--- config.mk ---
export PLATFORM = ihp-sg13g2
export DESIGN_NAME = com_tpram_pipe
export DESIGN_NICKNAME = d
export VERILOG_FILES = /design/src/rtl/com_tpram_pipe.sv
export SDC_FILE = /design/constraint.sdc
export NUM_CORES = 2
export LEC_CHECK = 0
export BUFFER_PORTS_ARGS = -buffer_cell sg13g2_buf_2
export CORE_UTILIZATION = 30
export DETAILED_ROUTE_END_ITERATION = 6
export HOLD_SLACK_MARGIN = 0.15
export PLACE_DENSITY = 0.55
export SLEW_MARGIN = 5
export SYNTH_ARGS = -nofsm -noshare
export SYNTH_HDL_FRONTEND = slang
export SYNTH_SLANG_ARGS = --single-unit
--- constraint.sdc ---
create_clock -name clk -period 1.29 [get_ports clk]
set_input_delay 0.0645 -clock clk [delete_from_list [all_inputs] [get_ports clk]]
set_output_delay 0.0645 -clock clk [all_outputs]
set_load 0.01 [all_outputs]
--- src/rtl/com_tpram_pipe.sv ---
// com_tpram_pipe -- two-port (one write, one read) RAM with per-lane write
// strobes, write-first same-address read bypass, configurable read pipeline
// latency and an automatic/on-request memory clear sequence.
//
// Ports
//   clk        single clock for all logic
//   rst_n      asynchronous active-low reset (memory array is not reset)
//   wr_en      per-lane write enable, lane i covers wr_data[i*SUB_DW +: SUB_DW]
//   wr_addr    write address (addresses >= DEPTH are discarded)
//   wr_data    write data
//   rd_en      read request
//   rd_addr    read address (addresses >= DEPTH read back as zero)
//   rd_data    read data, RD_LAT cycles after rd_en; holds last valid value
//   rd_vld     rd_data carries a fresh read result this cycle
//   init_req   single-cycle pulse requesting a memory clear
//   init_busy  clear sequence in progress; user reads/writes are ignored
module com_tpram_pipe #(
  parameter int unsigned       DATA_W   = 32,
  parameter int unsigned       DEPTH    = 64,
  parameter int unsigned       STRB_W   = 1,
  parameter int unsigned       RD_LAT   = 1,
  parameter bit                INIT_EN  = 1'b1,
  parameter logic [DATA_W-1:0] INIT_VAL = '0,
  localparam int unsigned      ADDR_W   = $clog2(DEPTH)
) (
  input  logic              clk,
  input  logic              rst_n,
  input  logic [STRB_W-1:0] wr_en,
  input  logic [ADDR_W-1:0] wr_addr,
  input  logic [DATA_W-1:0] wr_data,
  input  logic              rd_en,
  input  logic [ADDR_W-1:0] rd_addr,
  output logic [DATA_W-1:0] rd_data,
  output logic              rd_vld,
  input  logic              init_req,
  output logic              init_busy
);

  localparam int unsigned       SUB_DW    = DATA_W / STRB_W;
  localparam logic [ADDR_W:0]   DEPTH_X   = (ADDR_W+1)'(DEPTH);
  localparam logic [ADDR_W-1:0] LAST_ADDR = ADDR_W'(DEPTH - 1);

  typedef enum logic {
    IDLE,
    INIT
  } state_t;

  state_t            state;
  logic [ADDR_W-1:0] init_cnt;
  logic              init_pend;

  logic [DATA_W-1:0] mem [DEPTH];

  logic              wr_ok;
  logic              rd_addr_ok;
  logic              s0_vld;
  logic [DATA_W-1:0] s0_dat;

  logic [RD_LAT-1:0] vld_q;
  logic [DATA_W-1:0] dat_q [RD_LAT];

  assign init_busy  = (state == INIT);
  assign wr_ok      = (state == IDLE) && ({1'b0, wr_addr} < DEPTH_X);
  assign rd_addr_ok = ({1'b0, rd_addr} < DEPTH_X);
  assign s0_vld     = (state == IDLE) && rd_en;

  // init_pend makes the post-reset clear start on the first edge after
  // release; it is consumed on that edge whether or not INIT_EN is set.
  always_ff @(posedge clk or negedge rst_n) begin
    if (!rst_n) begin
      state     <= IDLE;
      init_cnt  <= '0;
      init_pend <= INIT_EN;
    end else begin
      case (state)
        IDLE: begin
          init_pend <= 1'b0;
          if (init_req || init_pend) begin
            state    <= INIT;
            init_cnt <= '0;
          end
        end
        INIT: begin
          if (init_cnt == LAST_ADDR) begin
            state    <= IDLE;
            init_cnt <= '0;
          end else begin
            init_cnt <= init_cnt + ADDR_W'(1);
          end
        end
        default: begin
          state    <= IDLE;
          init_cnt <= '0;
        end
      endcase
    end
  end

  // Memory array: no reset, clear sequence has priority over user writes.
  always_ff @(posedge clk) begin
    if (state == INIT) begin
      mem[init_cnt] <= INIT_VAL;
    end else if (wr_ok) begin
      for (int unsigned i = 0; i < STRB_W; i++) begin
        if (wr_en[i]) begin
          mem[wr_addr][i*SUB_DW +: SUB_DW] <= wr_data[i*SUB_DW +: SUB_DW];
        end
      end
    end
  end

  // Read stage 0: write-first bypass per lane on an address match.
  always_comb begin
    s0_dat = '0;
    if (rd_addr_ok) begin
      s0_dat = mem[rd_addr];
      for (int unsigned i = 0; i < STRB_W; i++) begin
        if (wr_ok && wr_en[i] && (wr_addr == rd_addr)) begin
          s0_dat[i*SUB_DW +: SUB_DW] = wr_data[i*SUB_DW +: SUB_DW];
        end
      end
    end
  end

  // Every data stage only loads when its incoming valid is set, so the last
  // stage naturally holds the most recent valid result.
  always_ff @(posedge clk or negedge rst_n) begin
    if (!rst_n) begin
      vld_q <= '0;
      for (int unsigned k = 0; k < RD_LAT; k++) begin
        dat_q[k] <= '0;
      end
    end else begin
      vld_q[0] <= s0_vld;
      if (s0_vld) begin
        dat_q[0] <= s0_dat;
      end
      for (int unsigned k = 1; k < RD_LAT; k++) begin
        vld_q[k] <= vld_q[k-1];
        if (vld_q[k-1]) begin
          dat_q[k] <= dat_q[k-1];
        end
      end
    end
  end

  assign rd_vld  = vld_q[RD_LAT-1];
  assign rd_data = dat_q[RD_LAT-1];

endmodule
==> key figures <==
Status
  – Failing checks: fanout limit, setup timing
  – Outcome: finished, violations left

GRT
  – Vias in the first global route: 75982
  – Antenna violations before repair: 11
  – First-pass GRT wire length: 649000 µm
  – All-Layer GR Usage: 8.82%
  – Pin count of the biggest net entering global routing: 17
  – GRT Residual Overflow: 0

Detailed routing
  – DRT iter0 DRCs: 4243
  – Top Metal Used: Metal5
  – Via count: 75709
  – Antenna Nets Post-Route: 0
  – Post-DR wirelength/cell: 36.4 µm
  – DR vias/cell: 5.88
  – Drt first pass iters: 5
  – Metal2 wire length: 234000 µm
  – DRT Wirelength: 468000 µm
  – DRC Markers: 0
  – Metal3 wire length: 221000 µm
  – Routed wl Metal4: 12900 µm

Setup path
  – CP peak stage delay: 0.52 ns
  – Crit path DAT: 2.03 ns
  – Worst path cell trace: buf_2 > buf_8 > dlygate4sd3_1 > buf_1 > nand2_1 > buf_8 > nor2_1 > buf_2 > a22oi_1 > buf_8 > nand4_1 > a221oi_1 > buf_2 > a21oi_2
  – CP Class: in2reg
  – Critical path required time: 1.63 ns
  – Critical path capture point type: flip-flop
  – Critical path startpoint category: input port
  – Kind of cell adding the most delay to the critical path: buffers and inverters
  – Critical path peak fanout: 4
  – Slowest CP cell: dlygate4sd3_1
  – Critical path buffers and inverters: 8

Timing
  – Max_slew headroom: 78.3%
  – Clk_skew: 0.0191 ns
  – Number of setup violations in the final report: 2080
  – Max frequency: 0.592 GHz
  – Final Max Slew Viols: 0
  – Fin crit period: 1.69 ns
  – Pins over their fanout limit: 1
  – Worst Tran Pin Value: 0.545 ns
  – Final hold viol count: 0
  – Fin crit share: 131%
  – Setup ws final: -0.399 ns
  – RSZ-0062 raised after global routing: yes

Clock tree
  – Clk pin slew, worst setup/hold paths: 0.03 ns
  – CTS Sinks: 2089
  – Htree depth: 6
  – CTS Buffer Depth: 4
  – Worst-Skew Late Latency: 0.47 ns
  – Root buf cell: buf_16
  – CTS tree: done
  – TritonCTS Buffers: 343

Finish
  – Area grow syn2layout: 34.0%
  – Cell area after layout: 243000 µm²
  – # nets final: 12895
  – Multi-input logic area: 64900 µm²
  – Seq. cell area: 102000 µm²
  – FILL cells: 35565
  – Fraction of layout cells with a size suffix above 1: 20.4%

Synth
  – Synth top cells by count: o21ai_1, nand2_1, dfrbpq_1
  – Yosys warns: 1
  – Synth Instances: 8929
  – Unique masters post-synth: 38
  – Sequential share of the synthesized area: 56.5%
  – Top post-synthesis cells by area: dfrbpq_1, o21ai_1, nand2_1
  – Yosys top cell area share: 56.5%
  – Mapped Area: 181000 µm²
  – Largest area contributor in the netlist: dfrbpq_1
  – Register bit count reported by yosys: 2089
  – Post-Syn Area per Cell: 20.3 µm²
  – Most common cell in the netlist: o21ai_1
  – Synth Flop Type: dfrbpq_1

Placed design
  – DPL Wire Length: 367000 µm
  – Placed Area: 217000 µm²
  – Count of input and output buffers: 82
  – GP Congestion: 0.460

Floorplan
  – Full die area: 659000 µm²
  – Die Span X: 812 µm
  – Initial Utilization: 30.1%
  – Core Box Area: 602000 µm²
  – I/O pin cnt: 83
  – Die Y: 812 µm
  – # Taps: 0
  – Std-Cell Rows: 205

Pwr
  – Pwr dens: 726 nW/µm²
  – Max IR drop VDD: 34.3 mV
  – Static Leak: 24400 nW
  – Design Power: 176 mW

Flow run
  – Max-Cap Viols: 0

Worst hold path
  – Worst min path class: in2reg
## timing repair
| action | CTS | global route |
|---|---|---|
| gates resized for setup | 97 | 539 |
| hold buffers | 47 | 2 |
| pin swaps | 13 | 182 |
| endpoints found under the hold margin | 2112 | 72 |
| endpoints found under the setup margin | 2083 | 2082 |
| gates cloned | 0 | 0 |
| setup buffers | 40 | 129 |
## metrics by stage
| stage | setup WS (ns) | std cells | utilization [%] | setup TNS (ns) | hold WS [ns] |
|---|---|---|---|---|---|
| finish | -0.399 | 12865 | 40.3 | -476.58 | 0.210 |
| global route | -0.500 | 12865 | 40.3 | -768.17 | 0.0308 |
| CTS | -0.465 | 12743 | 39.2 | -694.32 | -0.126 |
| detailed placement | -0.947 | 12297 | 36.1 | -714.85 | 0.274 |
| global placement | -0.815 | 12292 | 36.1 | -704.68 | 0.269 |
| floorplan | -0.130 | 10976 | - | -56.74 | 0.162 |
## worst paths after layout
kind / start / to / slack [ns] / depth (start not counted)
max: rd_addr[0] / rd_data[14]$_DFFE_PN0P_ / -0.40 / 14
min: wr_en / mem[61][10]$_DFFE_PP_ / 0.21 / 6
max reg2reg: init_busy$_DFF_PN0_ / rd_data[14]$_DFFE_PN0P_ / -0.39 / 12
min reg2reg: mem[4][28]$_DFFE_PP_ / mem[4][28]$_DFFE_PP_ / 0.28 / 2
max in group asynchronous: rst_n / rd_data[22]$_DFFE_PN0P_ / 0.57 / 3
min in group asynchronous: rst_n / init_busy$_DFF_PN0_ / 0.52 / 2
## state kept, by name, indices dropped and copies added, names as in the netlist
signal,count
mem,2048
rd_data,32
init_cnt,6
init_busy,1
init_pend,1
rd_vld,1
## report_power, final
group / switching [mW] / total (mW) / internal (mW)
Sequential: 1.40 / 93.5 / 92.1
Combinational: 10.2 / 20.8 / 10.6
Clock: 21.1 / 62.0 / 40.8
Total: 32.8 / 176 / 144
## tightest hold or removal path, cell delays in order
cell and delay [ns]:
buf_2 0.06, nor2b_2 0.11, buf_1 0.12, nand2_1 0.08
buf_8 0.11, o21ai_1 0.07
## cell type report
cell class / count / area share (%)
Clock inverter: 1 / 0.00224
Inverter: 28 / 0.0658
Tie cell: 2048 / 6.12
Antenna cell: 1 / 0.00224
Clock buffer: 362 / 6.77
Multi-Input combinational cell: 5852 / 26.8
Timing Repair Buffer: 2484 / 18.1
Sequential cell: 2089 / 42.2
## metal layers
metal	GRT usage (%)	up-vias
Metal3	15.5	1376
Metal5	0	-
Metal1	-	39003
Metal4	0.0792	22
Metal2	20.0	35308
## layout by cell type, fill, tap and decap left out, types with 20 or more instances in the layout
cell,netlist,layout
a221oi_1,49,49
inv_1,26,27
tiehi,1,2048
nor2_1,137,119
nand2_1,2220,1783
mux2_1,177,176
buf_4,270,380
a22oi_1,145,145
nand3_1,53,53
buf_16,4,657
a21oi_1,62,60
and2_1,29,26
dfrbpq_1,2089,2085
mux4_1,414,414
nor2_2,5,23
nand2_2,5,442
buf_8,373,656
buf_2,89,441
dlygate4sd3_1,0,48
nand2b_1,166,166
buf_1,223,663
o21ai_1,2265,2265
nor4_1,21,20
nor2b_1,21,20
## kinds of logic (layout without fill, tap and decap cells)
family | Yosys count | after routing | synth area share, %
other | 1 | 2049 | 0.00401
AO/OA/AOI/OAI | 2533 | 2533 | 13.0
XOR/XNOR | 14 | 14 | 0.112
AND/OR/NAND/NOR | 2713 | 2713 | 11.3
flip-flops | 2089 | 2089 | 56.5
multiplexers | 592 | 592 | 10.5
buffers and inverters | 987 | 2875 | 8.55
Power figures use the tool's default switching activity.
